This run uses the IHP SG13G2 PDK with a modified .lib file. The gates' delay, capacitance and power values were changed, so the results differ from those of the original IHP SG13G2. The other PDK files (.lef, .gds, wire RC) are unchanged.

--- config.mk ---
export PLATFORM = ihp-sg13g2
export DESIGN_NAME = reset_sequencer
export DESIGN_NICKNAME = d
export VERILOG_FILES = /design/src/rtl/rst_seq_pkg.sv /design/src/rtl/bit_synchronizer.sv /design/src/rtl/reset_sequencer.sv
export SDC_FILE = /design/constraint.sdc
export NUM_CORES = 1
export LEC_CHECK = 0
export BUFFER_PORTS_ARGS = -buffer_cell sg13g2_buf_2
export CORE_MARGIN = 22
export CORE_UTILIZATION = 55
export DETAILED_ROUTE_END_ITERATION = 6
export LIB_FILES = /design/modified/sg13g2_stdcell_typ_1p20V_25C.lib
export PLACE_DENSITY = 0.83
export SYNTH_ARGS = -nofsm -noshare
export SYNTH_HDL_FRONTEND = slang
export SYNTH_SLANG_ARGS = --single-unit
--- constraint.sdc ---
create_clock -name i_clock -period 1.07 [get_ports i_clock]
set_input_delay 0 -clock i_clock [delete_from_list [all_inputs] [get_ports i_clock]]
set_output_delay 0 -clock i_clock [all_outputs]
set_load 0.02 [all_outputs]
--- src/rtl/rst_seq_pkg.sv ---
// rtl/rst_seq_pkg.sv - shared state encoding and width helpers for the reset sequencer
package rst_seq_pkg;

    typedef enum logic [1:0] {
        WAIT_LOCK = 2'd0,
        STABLE    = 2'd1,
        RELEASE   = 2'd2,
        RUN       = 2'd3
    } rst_seq_state_e;

    function automatic int max_int(input int a, input int b);
        return (a > b) ? a : b;
    endfunction

    // Counters and indices need at least one bit even when the range collapses to 1.
    function automatic int clog2_min1(input int n);
        return (n <= 1) ? 1 : $clog2(n);
    endfunction

endpackage

--- src/rtl/bit_synchronizer.sv ---
// rtl/bit_synchronizer.sv - multi-flop synchronizer for a single asynchronous status bit
module bit_synchronizer #(
    parameter int STAGES = 2
) (
    input  logic clk_i,
    input  logic rst_i,
    input  logic d_i,
    output logic q_o
);

    logic [STAGES-1:0] sync_q;

    always_ff @(posedge clk_i) begin
        if (rst_i) begin
            sync_q <= '0;
        end else begin
            sync_q <= {sync_q[STAGES-2:0], d_i};
        end
    end

    assign q_o = sync_q[STAGES-1];

endmodule

--- src/rtl/reset_sequencer.sv ---
// rtl/reset_sequencer.sv - staged per-domain reset release gated on stable MMCM lock
module reset_sequencer
    import rst_seq_pkg::*;
#(
    parameter int SYNC_STAGES        = 2,
    parameter int LOCK_STABLE_CYCLES = 1024,
    parameter int STAGE_DELAY        = 16,
    parameter int N_STAGES           = 3,
    parameter int CNT_WIDTH          = 8
) (
    input  logic                 i_clock,
    input  logic                 i_reset,
    input  logic                 i_locked,
    input  logic                 i_force_reset,
    input  logic                 i_clear_lost,
    output logic [N_STAGES-1:0]  o_reset,
    output logic                 o_ready,
    output logic                 o_lock_lost,
    output logic [CNT_WIDTH-1:0] o_loss_count
);

    localparam int CW = clog2_min1(max_int(LOCK_STABLE_CYCLES, STAGE_DELAY));
    localparam int IW = clog2_min1(N_STAGES);
    localparam logic [CW-1:0] LOCK_LAST  = CW'(LOCK_STABLE_CYCLES - 1);
    localparam logic [CW-1:0] STAGE_LAST = CW'(STAGE_DELAY - 1);
    localparam logic [IW-1:0] IDX_LAST   = IW'(N_STAGES - 1);

    rst_seq_state_e        state_q, state_d;
    logic [CW-1:0]         cnt_q, cnt_d;
    logic [IW-1:0]         idx_q, idx_d;
    logic [N_STAGES-1:0]   rst_q, rst_d;
    logic                  ready_q, ready_d;
    logic                  lk, lk_q;
    logic                  lost_q, lost_d;
    logic [CNT_WIDTH-1:0]  loss_cnt_q, loss_cnt_d;
    logic                  lock_fall;

    bit_synchronizer #(
        .STAGES (SYNC_STAGES)
    ) u_lock_sync (
        .clk_i (i_clock),
        .rst_i (i_reset),
        .d_i   (i_locked),
        .q_o   (lk)
    );

    assign lock_fall = lk_q & ~lk;

    always_comb begin
        state_d = state_q;
        cnt_d   = cnt_q;
        idx_d   = idx_q;
        rst_d   = rst_q;
        ready_d = ready_q;

        case (state_q)
            WAIT_LOCK: begin
                rst_d   = '1;
                ready_d = 1'b0;
                cnt_d   = '0;
                idx_d   = '0;
                if (lk) begin
                    state_d = STABLE;
                end
            end
            STABLE: begin
                if (cnt_q == LOCK_LAST) begin
                    state_d = RELEASE;
                    cnt_d   = '0;
                    idx_d   = '0;
                end else begin
                    cnt_d = cnt_q + CW'(1);
                end
            end
            RELEASE: begin
                if (cnt_q == STAGE_LAST) begin
                    cnt_d = '0;
                    for (int k = 0; k < N_STAGES; k++) begin
                        if (idx_q == IW'(k)) begin
                            rst_d[k] = 1'b0;
                        end
                    end
                    if (idx_q == IDX_LAST) begin
                        state_d = RUN;
                        ready_d = 1'b1;
                    end else begin
                        idx_d = idx_q + IW'(1);
                    end
                end else begin
                    cnt_d = cnt_q + CW'(1);
                end
            end
            RUN: begin
                rst_d   = '0;
                ready_d = 1'b1;
            end
            default: begin
                state_d = WAIT_LOCK;
            end
        endcase

        // Lock loss and forced restart both abort any sequence in progress.
        if ((state_q != WAIT_LOCK) && (!lk || i_force_reset)) begin
            state_d = WAIT_LOCK;
            rst_d   = '1;
            ready_d = 1'b0;
            cnt_d   = '0;
            idx_d   = '0;
        end
    end

    // A loss on the same edge as a clear must survive, so it is applied last.
    always_comb begin
        lost_d     = lost_q;
        loss_cnt_d = loss_cnt_q;
        if (i_clear_lost) begin
            lost_d     = 1'b0;
            loss_cnt_d = '0;
        end
        if (lock_fall) begin
            lost_d = 1'b1;
            if (i_clear_lost) begin
                loss_cnt_d = CNT_WIDTH'(1);
            end else if (loss_cnt_q != '1) begin
                loss_cnt_d = loss_cnt_q + CNT_WIDTH'(1);
            end
        end
    end

    always_ff @(posedge i_clock) begin
        if (i_reset) begin
            state_q    <= WAIT_LOCK;
            cnt_q      <= '0;
            idx_q      <= '0;
            rst_q      <= '1;
            ready_q    <= 1'b0;
            lk_q       <= 1'b0;
            lost_q     <= 1'b0;
            loss_cnt_q <= '0;
        end else begin
            state_q    <= state_d;
            cnt_q      <= cnt_d;
            idx_q      <= idx_d;
            rst_q      <= rst_d;
            ready_q    <= ready_d;
            lk_q       <= lk;
            lost_q     <= lost_d;
            loss_cnt_q <= loss_cnt_d;
        end
    end

    assign o_reset      = rst_q;
    assign o_ready      = ready_q;
    assign o_lock_lost  = lost_q;
    assign o_loss_count = loss_cnt_q;

endmodule

--- ihp-sg13g2_excerpts/config.mk ---
# From ihp-sg13g2/config.mk (excerpt)
# The design's config.mk overrides what is set with ?=.
export DONT_USE_CELLS += \
sg13g2_lgcp_1 \
sg13g2_sighold \
sg13g2_slgcp_1 \
sg13g2_dfrbp_2
export IO_PLACER_V ?= Metal2
export IO_PLACER_H ?= Metal3
export MIN_ROUTING_LAYER    ?= Metal2
export MAX_ROUTING_LAYER    ?= Metal5
--- ihp-sg13g2_excerpts/tech.lef ---
# From ihp-sg13g2/lef/sg13g2_tech.lef (excerpt)
LAYER Metal2
  TYPE ROUTING ;
  DIRECTION VERTICAL ;
  PITCH 0.48 ;
  WIDTH 0.20 ;
END Metal2
LAYER Metal3
  TYPE ROUTING ;
  DIRECTION HORIZONTAL ;
  PITCH 0.42 ;
  WIDTH 0.20 ;
END Metal3
LAYER Metal4
  TYPE ROUTING ;
  DIRECTION VERTICAL ;
  PITCH 0.48 ;
  WIDTH 0.20 ;
END Metal4
LAYER Metal5
  TYPE ROUTING ;
  DIRECTION HORIZONTAL ;
  PITCH 0.42 ;
  WIDTH 0.20 ;
END Metal5
# From ihp-sg13g2/lef/sg13g2_stdcell.lef (excerpt)
SITE CoreSite
  CLASS CORE ;
  SIZE 0.48 BY 3.78 ;
END CoreSite
--- ihp-sg13g2_excerpts/setRC.tcl ---
# From ihp-sg13g2/setRC.tcl (excerpt)
# kohm/um and pF/um, for estimates until the routed wires are extracted.
set_layer_rc -layer Metal2 -resistance 2.53519E-03 -capacitance 1.69121E-04
set_layer_rc -layer Metal3 -resistance 1.54329E-03 -capacitance 1.82832E-04
set_layer_rc -layer Metal4 -resistance 6.31424E-04 -capacitance 1.66454E-04
set_layer_rc -layer Metal5 -resistance 6.84051E-04 -capacitance 8.57431E-05
set_wire_rc -signal -resistance 2.07259E-03 -capacitance 1.73072E-04
set_wire_rc -clock -resistance 2.48603E-03 -capacitance 1.44812E-04
--- ihp-sg13g2_excerpts/modified/cells.lib ---
/* Modified .lib (not the original IHP SG13G2 values) */
/* An excerpt, not the whole library; the values are the modified ones that the flow read. Cells:
   for some kinds of gate, the type with the most total area after synthesis. Some cells of the
   worst setup path after layout are included. Delay tables are given for some arcs of that path,
   cut to the rows and columns near its slews and loads. Of an arc's conditions, only those that set
   its delay on the path are kept. Further tables are examples, with their first few index points
   only. Everything else is left out. */
/* /design/modified/sg13g2_stdcell_typ_1p20V_25C.lib (modified) */
library (sg13g2_stdcell_typ_1p20V_25C) {
  delay_model : table_lookup;
  capacitive_load_unit (1,pf);
  leakage_power_unit : "1pW";
  time_unit : "1ns";
  voltage_unit : "1V";
  input_threshold_pct_fall : 50;
  input_threshold_pct_rise : 50;
  nom_voltage : 1.2;
  output_threshold_pct_fall : 50;
  output_threshold_pct_rise : 50;
  slew_lower_threshold_pct_fall : 20;
  slew_lower_threshold_pct_rise : 20;
  slew_upper_threshold_pct_fall : 80;
  slew_upper_threshold_pct_rise : 80;
  power_lut_template (POWER_7x7ds1) {
    variable_1 : input_transition_time;
    variable_2 : total_output_net_capacitance;
  }
  lu_table_template (TIMING_DELAY_7x7ds1) {
    variable_1 : input_net_transition;
    variable_2 : total_output_net_capacitance;
  }
  power_lut_template (passive_POWER_7x1ds1) {
    variable_1 : input_transition_time;
  }
  cell (sg13g2_a21oi_1) {
    area : 9.072;
    cell_leakage_power : 80.1339;
    pin (Y) {
      direction : "output";
      function : "!((A1*A2)+B1)";
      internal_power () {
        related_pin : "B1";
        rise_power (POWER_7x7ds1) {
          index_1 ("0.0186, 0.0966, 0.174");
          index_2 ("0.001, 0.0234, 0.039");
          values ( \
            "0.00271188, 0.00325296, 0.00320304", \
            "0.00264, 0.00295201, 0.00301009", \
            "0.00282622, 0.00285944, 0.0029314" \
          );
        }
      }
    }
    pin (A1) {
      direction : "input";
      capacitance : 0.0030742;
    }
    pin (A2) {
      direction : "input";
      capacitance : 0.00311048;
    }
    pin (B1) {
      direction : "input";
      capacitance : 0.00293586;
    }
  }
  cell (sg13g2_a22oi_1) {
    area : 10.8486;
    pin (Y) {
      direction : "output";
      function : "!((A1*A2)+(B1*B2))";
      timing () {
        related_pin : "B2";
        timing_sense : negative_unate;
        timing_type : combinational;
        when : "(A1 * !A2)";
        cell_fall (TIMING_DELAY_7x7ds1) {
          index_1 ("0.0186, 0.0966");
          index_2 ("0.001, 0.0234");
          values ( \
            "0.0269901, 0.100236", \
            "0.0466832, 0.132927" \
          );
        }
      }
    }
    pin (A1) {
      direction : "input";
      capacitance : 0.00316568;
    }
    pin (A2) {
      direction : "input";
      capacitance : 0.0031576;
    }
    pin (B1) {
      direction : "input";
      capacitance : 0.00309863;
    }
    pin (B2) {
      direction : "input";
      capacitance : 0.0030757;
    }
  }
  cell (sg13g2_and4_1) {
    area : 14.5152;
    cell_leakage_power : 83.5499;
    pin (X) {
      direction : "output";
      function : "(A*B*C*D)";
      timing () {
        related_pin : "A";
        timing_sense : positive_unate;
        timing_type : combinational;
        cell_rise (TIMING_DELAY_7x7ds1) {
          index_1 ("0.0186, 0.0966, 0.174");
          index_2 ("0.001, 0.0234, 0.039");
          values ( \
            "0.0705455, 0.121923, 0.150175", \
            "0.0891932, 0.140996, 0.169198", \
            "0.104423, 0.156795, 0.185185" \
          );
        }
      }
    }
    pin (A) {
      direction : "input";
      capacitance : 0.00189582;
    }
    pin (B) {
      direction : "input";
      capacitance : 0.00199663;
    }
    pin (C) {
      direction : "input";
      capacitance : 0.00199295;
    }
    pin (D) {
      direction : "input";
      capacitance : 0.00199932;
    }
  }
  cell (sg13g2_buf_1) {
    area : 7.2576;
    pin (X) {
      direction : "output";
      function : "A";
      timing () {
        related_pin : "A";
        timing_sense : positive_unate;
        timing_type : combinational;
        cell_rise (TIMING_DELAY_7x7ds1) {
          index_1 ("0.0186, 0.0966, 0.174");
          index_2 ("0.001, 0.0234, 0.039, 0.0648");
          values ( \
            "0.0457248, 0.10609, 0.14618, 0.212353", \
            "0.0763364, 0.13729, 0.177445, 0.243515", \
            "0.095485, 0.157117, 0.197196, 0.263377" \
          );
        }
      }
    }
    pin (A) {
      direction : "input";
      capacitance : 0.00178808;
    }
  }
  cell (sg13g2_buf_4) {
    area : 14.5152;
    cell_leakage_power : 219.28;
    pin (X) {
      direction : "output";
      function : "A";
    }
    pin (A) {
      direction : "input";
      capacitance : 0.0029247;
    }
  }
  cell (sg13g2_dfrbpq_1) {
    area : 48.9888;
    cell_leakage_power : 362.466;
    pin (Q) {
      direction : "output";
      function : "IQ";
      timing () {
        related_pin : "CLK";
        timing_sense : non_unate;
        timing_type : rising_edge;
        cell_rise (TIMING_DELAY_7x7ds1) {
          index_1 ("0.0186, 0.0966");
          index_2 ("0.001, 0.0234, 0.039, 0.0648");
          values ( \
            "0.12505, 0.177245, 0.211898, 0.269394", \
            "0.155106, 0.207762, 0.242507, 0.299717" \
          );
        }
      }
    }
    pin (CLK) {
      direction : "input";
      capacitance : 0.00326822;
      internal_power () {
        rise_power (passive_POWER_7x1ds1) {
          index_1 ("0.0186, 0.0966, 0.174");
          values ( \
            "0.0195528, 0.0188691, 0.0189158" \
          );
        }
      }
    }
    pin (D) {
      direction : "input";
      capacitance : 0.00167515;
    }
    pin (RESET_B) {
      direction : "input";
      capacitance : 0.00600226;
    }
    ff (IQ,IQN) {
      clear : "RESET_B'";
      clocked_on : "CLK";
      next_state : "D";
    }
  }
  cell (sg13g2_inv_1) {
    area : 5.4432;
    cell_leakage_power : 48.5125;
    pin (Y) {
      direction : "output";
      function : "!(A)";
      timing () {
        related_pin : "A";
        timing_sense : negative_unate;
        timing_type : combinational;
        cell_fall (TIMING_DELAY_7x7ds1) {
          index_1 ("0.0966, 0.174");
          index_2 ("0.001, 0.0234");
          values ( \
            "0.0369063, 0.109601", \
            "0.0468783, 0.141262" \
          );
        }
      }
    }
    pin (A) {
      direction : "input";
      capacitance : 0.0025807;
    }
  }
  cell (sg13g2_mux2_1) {
    area : 18.144;
    cell_leakage_power : 128.096;
    pin (X) {
      direction : "output";
      function : "(!S*A0)+(S*A1)";
      timing () {
        related_pin : "A0";
        timing_sense : positive_unate;
        timing_type : combinational;
        cell_rise (TIMING_DELAY_7x7ds1) {
          index_1 ("0.0186, 0.0966, 0.174");
          index_2 ("0.001, 0.0234, 0.039");
          values ( \
            "0.0544337, 0.103091, 0.133675", \
            "0.0789026, 0.127789, 0.15844", \
            "0.0955535, 0.145055, 0.175805" \
          );
        }
      }
    }
    pin (A0) {
      direction : "input";
      capacitance : 0.00291958;
    }
    pin (A1) {
      direction : "input";
      capacitance : 0.00302884;
    }
    pin (S) {
      direction : "input";
      capacitance : 0.00530283;
    }
  }
  cell (sg13g2_nand4_1) {
    area : 10.8864;
    cell_leakage_power : 55.8588;
    pin (Y) {
      direction : "output";
      function : "!(A*B*C*D)";
      timing () {
        related_pin : "A";
        timing_sense : negative_unate;
        timing_type : combinational;
        cell_rise (TIMING_DELAY_7x7ds1) {
          index_1 ("0.0186, 0.0966");
          index_2 ("0.001, 0.0234, 0.039");
          values ( \
            "0.0133547, 0.0444687, 0.0656546", \
            "0.0257374, 0.065659, 0.0874846" \
          );
        }
      }
    }
    pin (A) {
      direction : "input";
      capacitance : 0.00255522;
    }
    pin (B) {
      direction : "input";
      capacitance : 0.0026792;
    }
    pin (C) {
      direction : "input";
      capacitance : 0.00269587;
    }
    pin (D) {
      direction : "input";
      capacitance : 0.00266941;
    }
  }
  cell (sg13g2_nor2_1) {
    area : 7.2576;
    cell_leakage_power : 59.7049;
    pin (Y) {
      direction : "output";
      function : "!(A+B)";
      internal_power () {
        related_pin : "B";
        rise_power (POWER_7x7ds1) {
          index_1 ("0.0186, 0.0966");
          index_2 ("0.001, 0.0234, 0.039");
          values ( \
            "0.00367142, 0.00435812, 0.00436224", \
            "0.00353431, 0.00394181, 0.00400019" \
          );
        }
      }
    }
    pin (A) {
      direction : "input";
      capacitance : 0.00243254;
    }
    pin (B) {
      direction : "input";
      capacitance : 0.00233525;
    }
  }
  cell (sg13g2_nor4_1) {
    area : 10.8864;
    pin (Y) {
      direction : "output";
      function : "!(A+B+C+D)";
      timing () {
        related_pin : "A";
        timing_sense : negative_unate;
        timing_type : combinational;
        cell_rise (TIMING_DELAY_7x7ds1) {
          index_1 ("0.0186, 0.0966");
          index_2 ("0.001, 0.0234, 0.039");
          values ( \
            "0.0683633, 0.225735, 0.333922", \
            "0.083285, 0.241117, 0.349578" \
          );
        }
      }
    }
    pin (A) {
      direction : "input";
      capacitance : 0.0023894;
    }
    pin (B) {
      direction : "input";
      capacitance : 0.0024024;
    }
    pin (C) {
      direction : "input";
      capacitance : 0.00237786;
    }
    pin (D) {
      direction : "input";
      capacitance : 0.00226607;
    }
  }
  cell (sg13g2_o21ai_1) {
    area : 9.072;
    cell_leakage_power : 67.1192;
    pin (Y) {
      direction : "output";
      function : "!((A1+A2)*B1)";
      timing () {
        related_pin : "A2";
        timing_sense : negative_unate;
        timing_type : combinational;
        cell_rise (TIMING_DELAY_7x7ds1) {
          index_1 ("0.0186, 0.0966");
          index_2 ("0.001, 0.0234");
          values ( \
            "0.0479567, 0.177418", \
            "0.0720759, 0.206633" \
          );
        }
      }
    }
    pin (A1) {
      direction : "input";
      capacitance : 0.00266352;
    }
    pin (A2) {
      direction : "input";
      capacitance : 0.00263907;
    }
    pin (B1) {
      direction : "input";
      capacitance : 0.00253561;
    }
  }
  cell (sg13g2_or4_1) {
    area : 14.5152;
    cell_leakage_power : 134.038;
    pin (X) {
      direction : "output";
      function : "(A+B+C+D)";
      timing () {
        related_pin : "A";
        timing_sense : positive_unate;
        timing_type : combinational;
        cell_rise (TIMING_DELAY_7x7ds1) {
          index_1 ("0.0186, 0.0966");
          index_2 ("0.001, 0.0234");
          values ( \
            "0.0479605, 0.0974056", \
            "0.0785473, 0.127884" \
          );
        }
      }
    }
    pin (A) {
      direction : "input";
      capacitance : 0.00269136;
    }
    pin (B) {
      direction : "input";
      capacitance : 0.00259704;
    }
    pin (C) {
      direction : "input";
      capacitance : 0.00256297;
    }
    pin (D) {
      direction : "input";
      capacitance : 0.00247758;
    }
  }
  cell (sg13g2_tiehi) {
    area : 7.2576;
    cell_leakage_power : 44.7109;
    pin (L_HI) {
      direction : "output";
      function : "1";
    }
  }
  cell (sg13g2_xnor2_1) {
    area : 14.5152;
    cell_leakage_power : 122.703;
    pin (Y) {
      direction : "output";
      function : "!(A^B)";
      timing () {
        related_pin : "A";
        timing_sense : non_unate;
        timing_type : combinational;
        cell_rise (TIMING_DELAY_7x7ds1) {
          index_1 ("0.0186, 0.0966, 0.174");
          index_2 ("0.001, 0.0234, 0.039");
          values ( \
            "0.0391652, 0.134219, 0.19897", \
            "0.0589952, 0.15738, 0.222393", \
            "0.071314, 0.177384, 0.242959" \
          );
        }
      }
    }
    pin (A) {
      direction : "input";
      capacitance : 0.00444121;
    }
    pin (B) {
      direction : "input";
      capacitance : 0.00401976;
    }
  }
}
(results with the modified .lib)
* Word-level counts from Yosys, hierarchy flattened
Cells that the tools add are included.
Word-level totals: bits in registers 30, input port bits 5, output and inout bits 13, word-level logic and storage cells 72
Operators by class: add/subtract/negate cells 3, equal/unequal tests 15, multiplexer cells 26, bitwise operators 2, reduce and logical (&&, ||, !) cells 15
Operators with widths (count):
- two-way mux 8 bit | 4
- one-hot mux 10 bit (3 select lines) | 1
- two-way mux 10 bit | 2
- two-way mux 2 bit | 7
- inequality test 2 bit, second input constant | 6
- one-hot mux 2 bit (3 select lines) | 2
- adder 10 x 1 -> 10 bit, second input constant | 1
- equality test 10 bit, second input constant | 1
- equality test 10 x 4 -> 1 bit, second input constant | 1
- one-hot mux 3 bit (3 select lines) | 1
- AND reduction 3 bit | 3
- adder 8 x 1 -> 8 bit, second input constant | 1
- inequality test 8 bit, second input constant | 1
- two-way mux 1 bit | 7
- equality test 2 bit, second input constant | 3
- nonzero test 3 bit | 2
- AND reduction 5 bit | 1
- equality test 2 x 1 -> 1 bit, second input constant | 2
- zero test 2 bit | 2
- AND reduction 4 bit | 1
- nonzero test 2 bit | 2
- two-way mux 3 bit | 1
- one-hot mux 1 bit (3 select lines) | 1
- adder 2 x 1 -> 2 bit, second input constant | 1
- other kinds (7) | 7

* Longest topological paths before layout
depth after elaboration 4, mapped depth 5, gate-level depth less buffers 4

* Hierarchy
From an unflattened synthesis, not the netlist that was laid out.
Unflattened totals: cell total of the unflattened synthesis 158, area, all modules 2750.6 um2
By module, submodules not included:
- reset_sequencer | times used 1, cells an instance 153, area an instance 2627.2 um2, seq. area each 1371.7 um2
- bit_synchronizer | times used 1, cells an instance 5, area an instance 123.4 um2, seq. area each 98.0 um2

* Least setup slack after synthesis
No wires, ideal clock.
path type register to register, from reg cnt_q[0], to reg state_q[0], library setup time 94 ps, data arrival time 547 ps, required time 976 ps, slack 429 ps, stages on the path, launching flop included 6, path buffers 1, period minus slack after synthesis 641 ps, path through dfrbpq_1 nand4_1 buf_4 or4_1 and2_1 a21o_1
Between the ends: longest elaborated chain between the ends 3, elaborated cells between the ends (all ways) 5, those cells by class eq/ne (4); reduce/logical (1)
Ends and longest elaborated chain:
- from (decl) | RTL line reset_sequencer.sv:29 | logic [CW-1:0] cnt_q, cnt_d;
- from (signal assigned) | RTL line reset_sequencer.sv:142 | cnt_q <= cnt_d;
- equality test 10 x 4 -> 1 bit / equality test 10 bit (equally long branches) | RTL line reset_sequencer.sv:76, reset_sequencer.sv:67
- inequality test 2 bit (no line)
- AND reduction 5 bit (no line) (*)
- to (signal assigned) | RTL line reset_sequencer.sv:141 | state_q <= state_d;
- to (decl) | RTL line reset_sequencer.sv:28 | rst_seq_state_e state_q, state_d;
Every way passes the cells marked *; elsewhere a longest branch is shown, timed or not. A chain may end at the register's enable or synchronous reset.

* Final worst setup path
from reg state_q[1], to reg idx_q[1]
Between the ends: longest elaborated chain between the ends 3, elaborated cells between the ends (all ways) 12, those cells by class eq/ne (5); mux (1); reduce/logical (6)
Ends and longest elaborated chain:
- equality test 2 bit (tied with other cells) | RTL line reset_sequencer.sv:56 | case (state_q)
- inequality test 2 bit (no line) (tied with other cells)
- AND reduction 4 bit (no line) / OR reduction 2 bit (equally long branches)
- to (signal assigned) | RTL line reset_sequencer.sv:143 | idx_q <= idx_d;
- to (decl) | RTL line reset_sequencer.sv:30 | logic [IW-1:0] idx_q, idx_d;
Parallel ways exist; a longest one is shown, timed or not.

* The excerpt's cells in the synthesized netlist
Instances and area:
- dfrbpq_1 | count 30, total area 1469.7 um2
- nor2_1 | count 23, total area 166.9 um2
- a21oi_1 | count 13, total area 117.9 um2
- nand4_1 | count 8, total area 87.1 um2
- xnor2_1 | count 6, total area 87.1 um2
- o21ai_1 | count 9, total area 81.6 um2
- nor4_1 | count 6, total area 65.3 um2
- buf_4 | count 4, total area 58.1 um2
- inv_1 | count 9, total area 49.0 um2
- or4_1 | count 3, total area 43.5 um2
- mux2_1 | count 2, total area 36.3 um2
- and4_1 | count 2, total area 29.0 um2
- a22oi_1 | count 1, total area 10.8 um2
- tiehi | count 1, total area 7.3 um2
- other types (14) | count 53, total area 533.4 um2
- all cells | count 170, total area 2843.1 um2

* Worst setup path after layout, arc by arc
Extracted parasitics: loads include the wires, and delays are computed at the effective capacitance, not at the whole load.
Start of the path: path type register to register, launch clock arrival 0.1854 ns
Arc by arc:
- dfrbpq_1 | timing arc CLK -> Q, edge in and out rise -> rise, input wire delay 0.0000 ns, input slew 0.0334 ns, load capacitance 0.0293 pF, cell delay 0.1959 ns, arrival at the output 0.3813 ns
- buf_1 | timing arc A -> X, edge in and out rise -> rise, input wire delay 0.0004 ns, input slew 0.0996 ns, load capacitance 0.0328 pF, cell delay 0.1621 ns, arrival at the output 0.5438 ns
- inv_1 | timing arc A -> Y, edge in and out rise -> fall, input wire delay 0.0004 ns, input slew 0.1285 ns, load capacitance 0.0121 pF, cell delay 0.0814 ns, arrival at the output 0.6256 ns
- nor4_1 | timing arc A -> Y, edge in and out fall -> rise, input wire delay 0.0001 ns, input slew 0.0596 ns, load capacitance 0.0055 pF, cell delay 0.1076 ns, arrival at the output 0.7332 ns
- a22oi_1 | timing arc B2 -> Y, edge in and out rise -> fall, input wire delay 0.0001 ns, input slew 0.0884 ns, load capacitance 0.0035 pF, cell delay 0.0540 ns, arrival at the output 0.7874 ns
- o21ai_1 | timing arc A2 -> Y, edge in and out fall -> rise, input wire delay 0.0000 ns, input slew 0.0470 ns, load capacitance 0.0038 pF, cell delay 0.0734 ns, arrival at the output 0.8608 ns
End of the path: data arrival time 0.8608 ns, required time 1.1579 ns, slack 0.2971 ns

(results with the modified .lib)
==> metrics.csv <==
stage;metric;value;unit
routing;num_vias;1319;
sta;report.final.hold_viol_count;0;
sta;period_share;72.24;%
yosys;yosysWarnings;1;
clock_network;post_cts_resized;0;
clock_network;cts_tree;built;
yosys;yosys.cell_count.top_type;dfrbpq_1;
routing;wl;4473;um
yosys;synth_area_leaders;dfrbpq_1 52%, nor2_1 5.9%, a21oi_1 4.1%, nor3_1 4.1%, nand4_1 3.1%;
setup_path;ff2ff_setup_slack;300;ps
setup_path;cp-start-kind;flop;
clock_network;cts_buffers;9;
sta;drv_fanout;0;
floorplan;row_count;18;
yosys;synth_ff_type;dfrbpq_1;
floorplan;start_util;58.43;%
sta;finalSetupTns;0;ps
clock_network;clock_latency;190;ps
setup_path;cp_slowest_cell;dfrbpq_1;
sta;max_freq;1294;MHz
setup_path;cp.arrival;860;ps
setup_path;path_buf_inv;2;
power;p_leak;79.63;nW
setup_path;required;1160;ps
hold_path;hold_path_class;reg2reg;
clock_network;htreeDepth;3;
setup_path;crit_start;state_q[1];
yosys;yosys-top-cells-count;30 x dfrbpq_1, 23 x nor2_1, 13 x a21oi_1, 13 x nor3_1, 10 x nand2_1;
power;ir_worst_vdd;8.243;mV
routing;drc_errors;0;
global_route;grt_pass1_wl;7185;um
flow_run;cap_violations;0;
clock_network;cts_root_buf;buf_4;
setup_path;crit_chain;buf_1, inv_1, nor4_1, a22oi_1, o21ai_1;
global_route;grt_pass1_vias;1228;
layout;final_cells;231;
placed_design;hpwl;3333;um
sta;skew;3.093;ps
layout;nNetsFinal;236;
floorplan;dieWidth;115.9;um
setup_path;slowest_delay;200;ps
sta;finalSetupViolCount;0;
yosys;ys_ff_latch;30;
floorplan;core-area;4866;um2
setup_path;path_class;reg2reg;
yosys;syn_area_per_cell;16.72;um2
power;p_per_area;1050;nW/um2
setup_path;crit_family;buffers and inverters;
layout;diodes;0;
routing;first_pass_iters;4;
clock_network;cts_sinks;30;
layout;drive_above_1_share;13.42;%
yosys;synth_top_area_share;51.69;%
setup_path;r2r-start;state_q[1];
setup_path;rr_endpoint;idx_q[1];
global_route;grt_max_degree;9;
hold_path;holdPathStages;1;
hold_path;whs_endpoint;u_lock_sync.sync_q[1];
global_route;grtUsageTotal;4.858;%
routing;final_antenna_net_count;0;
global_route;overflow;0;
yosys;syn_area;2843;um2
run_status;outcome;completed;
yosys;yosysSeqAreaShare;51.69;%
routing;avgViaCountPerCell;5.710;
yosys;synthDistinctLibCells;28;
setup_path;end_kind;flop;
hold_path;hp-start;u_lock_sync.sync_q[0];
floorplan;nWellTaps;0;
routing;drt_iter0_drc;113;
clock_network;cts_setup_buffers;0;
floorplan;die_area;13430;um2
floorplan;dieHeight;115.9;um
yosys;netlist_instances;170;
placed_design;place_inst;216;
yosys;synth_top_cell_by_area;dfrbpq_1;
setup_path;ff2ff_path_depth;5;
sta;relSlewSlack;93.27;%
sta;rsz0062_at_grt;false;
clock_network;clkTransAtPathRegs;40;ps
clock_network;clockBufferDepth;2;
sta;fin_crit;772.9;ps
sta;worst_pin_slew;168.8;ps
routing;wire_per_inst;19.36;um
global_route;antenna_found_initial;0;
floorplan;ios;18;
sta;report.final.slew_viol_count;0;
placed_design;io_buffers;17;
placed_design;gp_congestion;0.4935;
layout;area_growth_syn_to_layout;19.14;%
setup_path;crit_fanout;8;
[kinds of logic (layout without fill, tap and decap cells)]
family / count (synthesis) / in the layout / synth area share (%)
and+or+nand+nor: 87 / 87 / 28.53
other: 1 / 30 / 0.2553
xor gates and xnor gates: 9 / 9 / 4.595
AOI/OAI and AO/OA: 26 / 26 / 8.805
DFF: 30 / 30 / 51.69
buffers and inverters: 15 / 47 / 4.850
muxes: 2 / 2 / 1.276
[repair_timing]
item,4_1_cts,5_1_grt
hold endpoints to repair,9,0
hold buffers,4,0
endpoints found under the setup margin,0,0
[layer usage]
layer / track usage (%) / part of all wire, % / vias to the layer above / routed length (um)
Metal5: 0 / 0 / - / 0
Metal3: 7.106 / 42 / 54 / 1891
Metal2: 13.10 / 52 / 552 / 2316
Metal1: - / - / 713 / -
Metal4: 0 / 5.9 / 0 / 265
[flip-flops by register name, summed over array words and instances, names as in the netlist]
signal / count
o_reset: 3
o_ready: 1
state_q: 2
cnt_q: 10
u_lock_sync.sync_q: 2
lk_q: 1
idx_q: 2
o_lock_lost: 1
o_loss_count: 8
[layout make-up]
type                    count  area, um2
multi-input cells         124       1228
clock buffers              11      159.7
inverters                  10      56.25
tie cells                  30      217.7
repair buffers             26      255.8
flip-flops and latches     30       1470
fillers                   232       1479
[report_power, final]
group / internal [mW] / total, mW / switching, mW
registers: 2.67 / 2.67 / 0.00334
clock network: 0.543 / 0.814 / 0.271
logic: 0.0339 / 0.0674 / 0.0335
[per-stage QoR]
stage | power, mW | setup slack [ps] | hold WS (ps) | utilization (%) | cell area (um2)
2_1_floorplan | 2.743 | 429.3 | 58.96 | - | 3054
3_3_place_gp | 2.753 | 351.0 | 117.1 | 64.99 | 3163
3_5_place_dp | 2.754 | 314.6 | 115.7 | 64.99 | 3163
4_1_cts | 3.573 | 304.6 | 193.7 | 69.61 | 3387
5_1_grt | 3.629 | 216.3 | 202.3 | 69.61 | 3387
6_report | 3.555 | 297.1 | 193.7 | 69.61 | 3387
[placed cells by master (no fill, tap or decap), types with 2 or more instances in the layout]
cell type	count
a21o_1	2
a21oi_1	13
and2_1	2
and4_1	2
buf_1	5
buf_2	17
buf_4	11
dfrbpq_1	30
dlygate4sd3_1	4
inv_1	9
mux2_1	2
nand2_1	10
nand2b_1	3
nand3_1	4
nand4_1	8
nor2_1	23
nor2b_1	9
nor3_1	13
nor4_1	6
nor4_2	2
o21ai_1	9
or4_1	3
tiehi	30
xnor2_1	6
xor2_1	3
[how the worst max path moves through the flow]
stage	to	slack, ps	cells after the start
CTS	idx_q[1]	300	5
global route	idx_q[1]	220	5
detailed placement	idx_q[1]	310	5
global placement	o_reset[2]	350	4
finish	idx_q[1]	300	5
floorplan	state_q[0]	430	5
(Power assumes the default switching activity.)
